File: config.mk
export PLATFORM = ihp-sg13g2
export DESIGN_NAME = pio_bus_master
export DESIGN_NICKNAME = d
export VERILOG_FILES = /design/src/rtl/pio_bus_master.sv
export SDC_FILE = /design/constraint.sdc
export NUM_CORES = 1
export LEC_CHECK = 0
export CAP_MARGIN = 20
export CORE_MARGIN = 18
export CORE_UTILIZATION = 65
export CTS_BUF_LIST = sg13g2_buf_4
export CTS_CLUSTER_SIZE = 5
export DETAILED_ROUTE_END_ITERATION = 7
export DONT_BUFFER_PORTS = 1
export GPL_TIMING_DRIVEN = 1
export PLACE_DENSITY = 0.86
export SKIP_CTS_REPAIR_TIMING = 1
export SLEW_MARGIN = 20
export SYNTH_ARGS = -nofsm -noshare
export SYNTH_HDL_FRONTEND = slang
export SYNTH_SLANG_ARGS = --single-unit
export TNS_END_PERCENT = 1
File: constraint.sdc
create_clock -name clk -period 2.1 [get_ports clk]
set_input_delay 0.525 -clock clk [delete_from_list [all_inputs] [get_ports clk]]
set_output_delay 0.525 -clock clk [all_outputs]
set_load 0.02 [all_outputs]
File: src/rtl/pio_bus_master.sv
// Register-bus master: queues read/write commands in a small FIFO, runs one
// sel/busy access at a time with an optional stall timeout, and returns responses in order.
module pio_bus_master #(
    parameter int FIFO_DEPTH = 4,
    parameter int TIMEOUT    = 255
) (
    input  logic        clk,
    input  logic        reset,
    input  logic        cmd_valid,
    output logic        cmd_ready,
    input  logic        cmd_rw,
    input  logic [11:0] cmd_addr,
    input  logic [31:0] cmd_wdata,
    output logic        rsp_valid,
    input  logic        rsp_ready,
    output logic        rsp_rw,
    output logic [31:0] rsp_rdata,
    output logic        rsp_err,
    output logic        sel,
    output logic        RW,
    output logic [11:0] addr,
    output logic [31:0] wdata,
    input  logic [31:0] rdata,
    input  logic        busy,
    output logic [4:0]  fifo_level
);
    localparam int         PW         = $clog2(FIFO_DEPTH);
    localparam logic [4:0] DEPTH      = 5'(FIFO_DEPTH);
    localparam logic [7:0] WAIT_LAST  = 8'(TIMEOUT - 1);
    localparam bit         TIMEOUT_EN = (TIMEOUT != 0);

    typedef enum logic [1:0] {IDLE, ACCESS, RESP} state_t;
    state_t state, state_next;

    logic          fifo_rw    [FIFO_DEPTH];
    logic [11:0]   fifo_addr  [FIFO_DEPTH];
    logic [31:0]   fifo_wdata [FIFO_DEPTH];
    logic [PW-1:0] wr_ptr, rd_ptr;
    logic          push, pop, done, abort;
    logic          rw_q;
    logic [11:0]   addr_q;
    logic [31:0]   wdata_q;
    logic [7:0]    wait_cnt;

    // No bypass: a full FIFO refuses even when the head is popped this cycle.
    assign cmd_ready = (fifo_level < DEPTH);
    assign push      = cmd_valid && cmd_ready;

    always_comb begin
        state_next = state;
        pop        = 1'b0;
        done       = 1'b0;
        abort      = 1'b0;
        unique case (state)
            IDLE: begin
                if (fifo_level != '0) begin
                    pop        = 1'b1;
                    state_next = ACCESS;
                end
            end
            ACCESS: begin
                if (!busy) begin
                    done       = 1'b1;
                    state_next = RESP;
                end else if (TIMEOUT_EN && (wait_cnt == WAIT_LAST)) begin
                    abort      = 1'b1;
                    state_next = RESP;
                end
            end
            RESP: begin
                if (rsp_ready) begin
                    state_next = IDLE;
                end
            end
            default: state_next = IDLE;
        endcase
    end

    always_ff @(posedge clk) begin
        if (push) begin
            fifo_rw[wr_ptr]    <= cmd_rw;
            fifo_addr[wr_ptr]  <= cmd_addr;
            fifo_wdata[wr_ptr] <= cmd_wdata;
        end
    end

    always_ff @(posedge clk) begin
        if (reset) begin
            state      <= IDLE;
            wr_ptr     <= '0;
            rd_ptr     <= '0;
            fifo_level <= '0;
            rw_q       <= 1'b0;
            addr_q     <= '0;
            wdata_q    <= '0;
            wait_cnt   <= '0;
            rsp_rw     <= 1'b0;
            rsp_rdata  <= '0;
            rsp_err    <= 1'b0;
        end else begin
            state <= state_next;
            if (push) wr_ptr <= wr_ptr + 1'b1;
            if (pop)  rd_ptr <= rd_ptr + 1'b1;
            if (push && !pop) begin
                fifo_level <= fifo_level + 1'b1;
            end else if (pop && !push) begin
                fifo_level <= fifo_level - 1'b1;
            end
            if (pop) begin
                rw_q     <= fifo_rw[rd_ptr];
                addr_q   <= fifo_addr[rd_ptr];
                wdata_q  <= fifo_wdata[rd_ptr];
                wait_cnt <= '0;
            end else if (state == ACCESS && busy) begin
                wait_cnt <= wait_cnt + 1'b1;
            end
            if (done) begin
                rsp_rw    <= rw_q;
                rsp_rdata <= rw_q ? '0 : rdata;
                rsp_err   <= 1'b0;
            end else if (abort) begin
                rsp_rw    <= rw_q;
                rsp_rdata <= '0;
                rsp_err   <= 1'b1;
            end
        end
    end

    // Bus fields are held in registers but only exposed while sel is high.
    assign sel       = (state == ACCESS);
    assign RW        = sel & rw_q;
    assign addr      = sel ? addr_q : '0;
    assign wdata     = sel ? wdata_q : '0;
    assign rsp_valid = (state == RESP);

endmodule

-- Word level (Yosys, flattened, before mapping)
Memory sizes are Yosys's and may differ from the RTL's. A register that Yosys moved wholly into a read port is not among the register bits.
Cells that the tools add are included.
- register bits: 53
- bits in writable memories: 180
- input bits: 82
- output and inout bits: 87
- memories: 3
- $add $sub $neg: 5
- $lt $le $gt $ge: 1
- eq/ne operators: 6
- muxes and demuxes: 23
- bitwise gates (word level): 1
- reductions and logical operators: 13
- memories (memory ; depth ; width ; rd ports ; clocked after Yosys merged registers in ; write ports ; line ; RTL):
    fifo_wdata ; 4 ; 32 ; 1 ; 1 ; 1 ; 37 ; logic [31:0] fifo_wdata [FIFO_DEPTH];
    fifo_addr ; 4 ; 12 ; 1 ; 1 ; 1 ; 36 ; logic [11:0] fifo_addr [FIFO_DEPTH];
    fifo_rw ; 4 ; 1 ; 1 ; 1 ; 1 ; 35 ; logic fifo_rw [FIFO_DEPTH];
- operator list (operator ; count):
    $mux W32 ; 4
    $mux W12 ; 1
    $mux W1 ; 11
    $mux W5 ; 2
    $add A8 B1 Y8 const B ; 1
    $eq A8 B8 Y1 const B ; 1
    $mux W2 ; 4
    $pmux W2 S3 ; 1
    $add A5 B1 Y5 const B ; 1
    $lt A5 B3 Y1 const B ; 1
    $reduce_bool A5 Y1 ; 1
    $sub A5 B1 Y5 const B ; 1
    $add A2 B1 Y2 const B ; 2
    $logic_and A1 B1 Y1 ; 4
    $reduce_bool A2 Y1 ; 2
    $reduce_or A2 Y1 ; 2
    $ne A3 B2 Y1 const B ; 1
    $reduce_and A3 Y1 ; 1
    $eq A2 B1 Y1 const B ; 1
    $eq A2 B2 Y1 const B ; 1
    $logic_not A1 Y1 ; 2
    $logic_not A2 Y1 ; 1
    $ne A2 B1 Y1 const B ; 1
    $ne A2 B2 Y1 const B ; 1
    $and A1 B1 Y1 ; 1

-- Depth between registers and ports, before layout
Gate-level depths: netlist (run 1).
- depth in word-level cells: 6
- mapped depth: 9
- depth with buffers taken out: 5

-- Least setup slack after synthesis (run 1)
OpenSTA, ideal clock, no wires.
- path type: flip-flop to output port
- start: register state[1]
- end: output port addr[10]
- arrival: 810 ps
- data required time: 1575 ps
- slack: 765 ps
- stages on the path, launching flop included: 7
- path buffers: 3
- cells stage by stage: dfrbpq_1 > nand2b_1 > buf_2 > inv_1 > buf_2 > buf_1 > and2_1
- word-level cells in the longest chain between the ends: 2
- RTL lines (what ; line ; RTL):
    start, declared ; 33 ; state_t state, state_next;
    start signal, assigned ; 101 ; state <= state_next;
    $eq A2 B1 Y1 ; 130 ; assign sel = (state == ACCESS);
    $mux W12 ; 132 ; assign addr = sel ? addr_q : '0;
    end, declared ; 21 ; output logic [11:0] addr,
No other way between the ends.

-- Worst setup path after layout (run 1)
- start: register state[0]
- end: output port wdata[28]
- word-level cells in the longest chain between the ends: 2
- RTL lines (what ; line ; RTL):
    $eq A2 B1 Y1 ; 130 ;
    net sel ; 19 ; output logic sel,
    $mux W32 ; 133 ; assign wdata = sel ? wdata_q : '0;
    end, declared ; 22 ; output logic [31:0] wdata,
The timed path passes the listed nets, and every way through them passes these cells.

==> flow_metrics.env, run 1 <==
export IMPL_via_per_inst=5.753
export IMPL_power_per_cell_area_mw_per_mm2=544.1
export IMPL_critPathLaunch="state[0]$_SDFFE_PP0P_"
export IMPL_die_y_um=225.5
export IMPL_path_delay_family="buffers and inverters"
export IMPL_fill_cells=1419
export IMPL_io_pins=169
export IMPL_routed_wl_metal4_um=461
export IMPL_fin_setup_tns_ns=0
export IMPL_seqPwrFrac_pct=67.8
export IMPL_ant_nets=0
export IMPL_start_util_pct=66.66
export IMPL_first_pass_iters=4
export IMPL_fin_crit_sh_pct=91.08
export IMPL_cap_violations=0
export IMPL_min_period_ns=1.913
export IMPL_ir_drop_uv=4915
export IMPL_core_rowCount=49
export IMPL_synthFlopType="dfrbpq_1"
export IMPL_worstSetupStartpointType="flip-flop"
export IMPL_holdWs_ns=0.1918
export IMPL_maxSlewViolCount=0
export IMPL_pwr_share_clk_pct=16.5
export IMPL_die_width_um=225.5
export IMPL_port_buffers=0
export IMPL_synth_cells=985
export IMPL_max_slew_margin_pct=82.25
export IMPL_syn_area_sq_mm=0.02335
export IMPL_placed_area_sq_mm=0.02493
export IMPL_globalRouteTotalUtil_pct=9.841
export IMPL_drv_fanout=0
export IMPL_path_max_fanout=8
export IMPL_drtIter0Drc=359
export IMPL_finClkSkew_ns=0.01304
export IMPL_critPathMaxStageDelay_ns=0.21
export IMPL_htree_levels=3
export IMPL_dp_hpwl_mm=29.18
export IMPL_combPwrFrac_pct=15.7
export IMPL_cts_buffer_depth=3
export IMPL_cp_required_ns=1.57
export IMPL_crit_slowest_cell="dfrbpq_1"
export IMPL_clkTransAtPathRegs_ns=0.04
export IMPL_cts_tree="built"
export IMPL_metal2Wirelength_mm=20.65
export IMPL_grt_max_degree=93
export IMPL_crit_type="reg2out"
export IMPL_root_buffer="buf_4"
export IMPL_stdcell_count=1341
export IMPL_ys_seq_area_share_pct=58.32
export IMPL_yosys_register_bits=278
export IMPL_dieArea_sq_mm=0.05087
export IMPL_netlist_top_cells_count="dfrbpq_1, mux2_1, nand2_1, a21oi_1, and2_1"
export IMPL_synth_top_area_cell="dfrbpq_1"
export IMPL_worstMarginPinSlew_ns=0.4450
export IMPL_syn_avg_cell_area_sq_um=23.71
export IMPL_grt_pass1_vias=8265
export IMPL_cp_cell_sequence="nand2b_1 -> inv_1 -> buf_2 -> buf_2 -> and2_1"
export IMPL_synth_cell_type_count=38
export IMPL_internal_power_uw=11480
export IMPL_min_from="reset"
export IMPL_drc=0
export IMPL_num_vias=7715
export IMPL_finalNetCount=1424
export IMPL_syn2layout_area_growth_pct=10.85
export IMPL_path_common_cell="buf_2"
export IMPL_metal3_length_mm=16.99
export IMPL_grt_first_pass_wirelength_mm=58.90
export IMPL_leakage_uw=0.7221
export IMPL_crit_buf_inv=3
export IMPL_hp_class="in2reg"
export IMPL_yosysMostFrequentCell="dfrbpq_1"
export IMPL_core_sq_mm=0.03503
export IMPL_worstSkewPairLatency_ns=0.39
export IMPL_yosysTopAreaCellShare_pct=58.32
export IMPL_place_congestion=0.5224
export IMPL_timing_rr_start="fifo_level[2]$_SDFFE_PP0P_"
export IMPL_wire_per_inst_um=28.41
export IMPL_total_power_uw=14080
export IMPL_overflow=0
export IMPL_place_inst=1275
export IMPL_antenna_found_initial=0
export IMPL_hold_violations=0
export IMPL_n_antenna_cell=0
export IMPL_setup_viol=0
export IMPL_yosys_warnings=1
export IMPL_fin_area_sq_mm=0.02589
export IMPL_outcome="completed"
export IMPL_synthTopCellsByArea="dfrbpq_1, mux2_1, mux4_1, nand2_1, a21oi_1"
export IMPL_drive_gt1_share_pct=6.935
export IMPL_fmax_mhz=522.8
export IMPL_rsz0062_at_grt="no"
export IMPL_numCtsBuffers=65
export IMPL_worstPathArrival_ns=1.39
export IMPL_nWellTaps=0
export IMPL_cts_sinks=278
export IMPL_worst_setup_path_end_kind="output pin"
export IMPL_swShare_pct=18.48
export IMPL_wirelength_mm=38.10
export IMPL_switchingPower_uw=2603
==> state kept, by name (all words and copies together) (netlist names), 4 cells and up <==
| signal | cells |
|---|---|
| addr_q | 12 |
| fifo_addr | 48 |
| fifo_level | 5 |
| fifo_rw | 4 |
| fifo_wdata | 128 |
| rsp_rdata | 32 |
| wait_cnt | 8 |
| wdata_q | 32 |
==> kinds of logic after synthesis <==
family	share of synthesized area, %
AND/OR/NAND/NOR	9.068
multiplexers	21.53
buffers and inverters	5.175
AO/OA/AOI/OAI	5.247
flip-flops	58.32
XOR/XNOR	0.6216
other	0.03108
==> final timing paths <==
kind | endpoint | slack (ns) | cells after the start
worst max-delay path | wdata[28] | 0.19 | 5
worst min register to register | wdata_q[19]$_SDFFE_PP0P_ | 0.29 | 2
worst min-delay path | rsp_rdata[6]$_SDFFE_PP0P_ | 0.19 | 1
worst max register to register | fifo_wdata[3][2]$_DFFE_PP_ | 0.46 | 6
==> area by class of cell <==
cell class	instances	area (sq um)	share of cell area, %
sequential	278	13620	52.61
multi-input combinational	617	8517	32.90
tie	278	2018	7.794
clock buffer	65	943.5	3.645
timing repair buffer	90	704.0	2.720
inverter	12	78.02	0.3014
clock inverter	1	7.258	0.02804
==> stage by stage <==
stage	worst slack, ns	utilization [%]
4_1_cts	0.1169	73.88
6_report	0.1874	73.90
5_1_grt	0.02060	73.90
3_3_place_gp	0.4974	71.17
3_5_place_dp	0.4467	71.17
2_1_floorplan	0.7648	-
==> cells in the final DEF (no fill, tap or decap), types with 2 or more instances in the layout <==
cell type | netlist | final
buf_4 | 12 | 69
a22oi_1 | 33 | 33
nor2b_1 | 3 | 3
tiehi | 1 | 278
a21o_1 | 2 | 2
xnor2_1 | 9 | 9
nand2b_1 | 4 | 4
nand3b_1 | 4 | 4
nand3_1 | 2 | 2
mux4_1 | 45 | 45
o21ai_1 | 4 | 4
nor3_1 | 4 | 4
or2_1 | 4 | 4
mux2_2 | 6 | 6
buf_1 | 26 | 74
nor4_1 | 4 | 4
a21oi_1 | 84 | 84
buf_2 | 24 | 12
nand2_1 | 127 | 127
nand4_1 | 3 | 3
dfrbpq_1 | 278 | 278
mux2_1 | 176 | 176
and2_1 | 77 | 77
a221oi_1 | 3 | 3
inv_1 | 11 | 11
nor2_1 | 14 | 14
==> worst register-to-register path: cells and delay by family, from the launching register on <==
kind	cells	stage delay, ns
buffers and inverters	2	0.54
DFF	1	0.28
muxes	1	0.21
and+or+nand+nor	3	0.49
==> metal layers <==
metal	global-route usage, %	vias to the layer above	share of wire (%)
Metal2	24.58	3453	54
Metal4	0.01722	0	1.2
Metal5	0	-	0
Metal3	15.72	80	45
Metal1	-	4182	-
==> power groups by stage <==
stage | logic [uW] | clock network (uW) | registers, uW
2_1_floorplan | 1940 | 0 | 9420
3_3_place_gp | 2140 | 0 | 9600
3_5_place_dp | 2200 | 0 | 9650
4_1_cts | 2210 | 2350 | 9560
5_1_grt | 2410 | 2560 | 9660
6_report | 2210 | 2320 | 9550
Power figures use the tool's default switching activity.
==> run 2, diff against run 1 <==
--- a/config.mk
+++ b/config.mk
@@ -6,14 +6,14 @@
 export NUM_CORES = 1
 export LEC_CHECK = 0
 export CAP_MARGIN = 20
-export CORE_MARGIN = 18
-export CORE_UTILIZATION = 65
+export CORE_MARGIN = 20
+export CORE_UTILIZATION = 57
 export CTS_BUF_LIST = sg13g2_buf_4
 export CTS_CLUSTER_SIZE = 5
 export DETAILED_ROUTE_END_ITERATION = 7
 export DONT_BUFFER_PORTS = 1
 export GPL_TIMING_DRIVEN = 1
-export PLACE_DENSITY = 0.86
+export PLACE_DENSITY = 0.79
 export SKIP_CTS_REPAIR_TIMING = 1
 export SLEW_MARGIN = 20
 export SYNTH_ARGS = -nofsm -noshare
==> constraint.sdc (replaced) <==
create_clock -name clk -period 1.6 [get_ports clk]
set_input_delay 0.4 -clock clk [delete_from_list [all_inputs] [get_ports clk]]
set_output_delay 0.4 -clock clk [all_outputs]
set_load 0.02 [all_outputs]
==> run 2 against run 1 <==
Against the previous run: register-to-register slack got worse by 0.31 ns; largest power group unchanged; non-clock buffer count increased by 9; highest routed layer unchanged; critical path depth unchanged; clock-buffer cell count unchanged; power increased by 32%.
==> flow_metrics.env, run 2 (synthesis gave the netlist of run 1 again) <==
export IMPL_start_util_pct=58.79
export IMPL_metal3_length_mm=18.41
export IMPL_power_per_cell_area_mw_per_mm2=711.4
export IMPL_drtIter0Drc=338
export IMPL_largest_reg_flops=128
export IMPL_final_util_pct=66.01
export IMPL_cts_tree="built"
export IMPL_outcome="completed"
export IMPL_drive_gt1_share_pct=11.11
export IMPL_r2r_cells=7
export IMPL_die_y_um=242.4
export IMPL_fill_cells=1805
export IMPL_first_pass_iters=4
export IMPL_leakage_uw=1.000
export IMPL_path_delay_family="buffers and inverters"
export IMPL_htree_levels=3
export IMPL_drv_fanout=0
export IMPL_min_path_cells=1
export IMPL_top_regs="fifo_wdata (128), fifo_addr (48)"
export IMPL_grt_pass1_vias=8423
export IMPL_fin_setup_tns_ns=0
export IMPL_metal2Wirelength_mm=21.03
export IMPL_root_buffer="buf_4"
export IMPL_r2r_end="fifo_wdata[2][7]$_DFFE_PP_"
export IMPL_cp_cell_sequence="nand2b_1 -> inv_2 -> buf_8 -> buf_2 -> and2_2"
export IMPL_wire_per_inst_um=29.47
export IMPL_critPathMaxStageDelay_ns=0.19
export IMPL_io_pins=169
export IMPL_die_width_um=242.4
export IMPL_worstMarginPinSlew_ns=0.3828
export IMPL_rrSetupSlack_ns=0.15
export IMPL_dieArea_sq_mm=0.05876
export IMPL_core_sq_mm=0.03972
export IMPL_top_register="fifo_wdata"
export IMPL_cp_required_ns=1.20
export IMPL_core_rowCount=52
export IMPL_fmax_mhz=662.3
export IMPL_pre_cts_ws_ns=0.07460
export IMPL_finClkSkew_ns=0.01495
export IMPL_final_common_cell="tiehi"
export IMPL_max_slew_margin_pct=84.73
export IMPL_crit_buf_inv=3
export IMPL_numCtsBuffers=65
export IMPL_nWellTaps=0
export IMPL_worstSkewPairLatency_ns=0.40
export IMPL_ant_nets=0
export IMPL_dp_hpwl_mm=30.01
export IMPL_hold_end="rsp_rdata[4]$_SDFFE_PP0P_"
export IMPL_fin_crit_sh_pct=94.37
export IMPL_crit_slowest_cell="dfrbpq_2"
export IMPL_grt_first_pass_wirelength_mm=60.78
export IMPL_fin_area_sq_mm=0.02622
export IMPL_num_vias=7823
export IMPL_cts_sinks=278
export IMPL_timing_rr_start="fifo_level[2]$_SDFFE_PP0P_"
export IMPL_multi_input_area_sq_mm=0.008578
export IMPL_worstSetupStartpointType="flip-flop"
export IMPL_maxSlewViolCount=0
export IMPL_finalNetCount=1433
export IMPL_min_from="reset"
export IMPL_worst_setup_path_end_kind="output pin"
export IMPL_cts_buffer_depth=3
export IMPL_grt_max_degree=93
export IMPL_final_cell_mix="tiehi, dfrbpq_1, mux2_1"
export IMPL_setup_ws_ns=0.09011
export IMPL_holdWs_ns=0.06485
export IMPL_hp_class="in2reg"
export IMPL_dr_max_layer_used="Metal4"
export IMPL_globalRouteTotalUtil_pct=8.895
export IMPL_min_period_ns=1.510
export IMPL_antenna_found_initial=0
export IMPL_setup_viol=0
export IMPL_syn2layout_area_growth_pct=12.28
export IMPL_placed_area_sq_mm=0.02510
export IMPL_cap_violations=0
export IMPL_worstPathArrival_ns=1.11
export IMPL_overflow=0
export IMPL_hold_violations=0
export IMPL_port_buffers=0
export IMPL_seqCellArea_sq_mm=0.01362
export IMPL_ir_drop_uv=13900
export IMPL_place_congestion=0.5088
export IMPL_clkTransAtPathRegs_ns=0.05
export IMPL_crit_type="reg2out"
export IMPL_drc=0
export IMPL_via_per_inst=5.795
export IMPL_routed_wl_metal4_um=348
export IMPL_n_antenna_cell=0
export IMPL_path_max_fanout=7
export IMPL_wirelength_mm=39.79
==> run 2: cell count changes in the layout (fill, tap and decap cells not counted) <==
cell / before / now
dfrbpq_2: 0 / 2
inv_1: 11 / 10
buf_2: 12 / 20
buf_1: 74 / 63
and2_1: 77 / 43
dfrbpq_1: 278 / 276
buf_8: 0 / 11
buf_4: 69 / 70
and2_2: 0 / 34
inv_2: 1 / 2
==> run 2: worst max-delay path by stage <==
stage                               start                          end  depth (start not counted)
3_5_place_dp                    cmd_valid   fifo_wdata[2][7]$_DFFE_PP_                          7
6_report            state[1]$_SDFFE_PP0P_                     wdata[2]                          5
5_1_grt             state[1]$_SDFFE_PP0P_                    wdata[30]                          5
3_3_place_gp   fifo_level[2]$_SDFFE_PP0P_  fifo_wdata[1][10]$_DFFE_PP_                          6
2_1_floorplan       state[1]$_SDFFE_PP0P_                     addr[10]                          6
4_1_cts             state[1]$_SDFFE_PP0P_                     wdata[7]                          5
==> run 2: area by class of cell <==
type / instances / share of cell area (%)
Timing Repair Buffer: 99 / 3.702
Clock buffer: 65 / 3.598
Multi-Input combinational cell: 617 / 32.72
Tie cell: 278 / 7.695
Inverter: 12 / 0.3045
Sequential cell: 278 / 51.95
Clock inverter: 1 / 0.02768
==> run 2: through the flow <==
| step | power [uW] | instances |
|---|---|---|
| floorplan | 14910 | 1262 |
| global placement | 15490 | 1283 |
| detailed placement | 15620 | 1284 |
| CTS | 18650 | 1350 |
| global route | 19380 | 1350 |
| finish | 18650 | 1350 |
==> run 2: power by group <==
group | internal, uW | switching [uW] | total (uW)
Combinational | 1860 | 1160 | 3020
Clock | 1490 | 1610 | 3100
Sequential | 11800 | 714 | 12500
==> run 2: layer usage <==
layer | GRT usage [%] | vias up
Metal1 | - | 4187
Metal2 | 21.52 | 3550
Metal3 | 14.76 | 86
Metal4 | 0 | 0
Metal5 | 0 | -
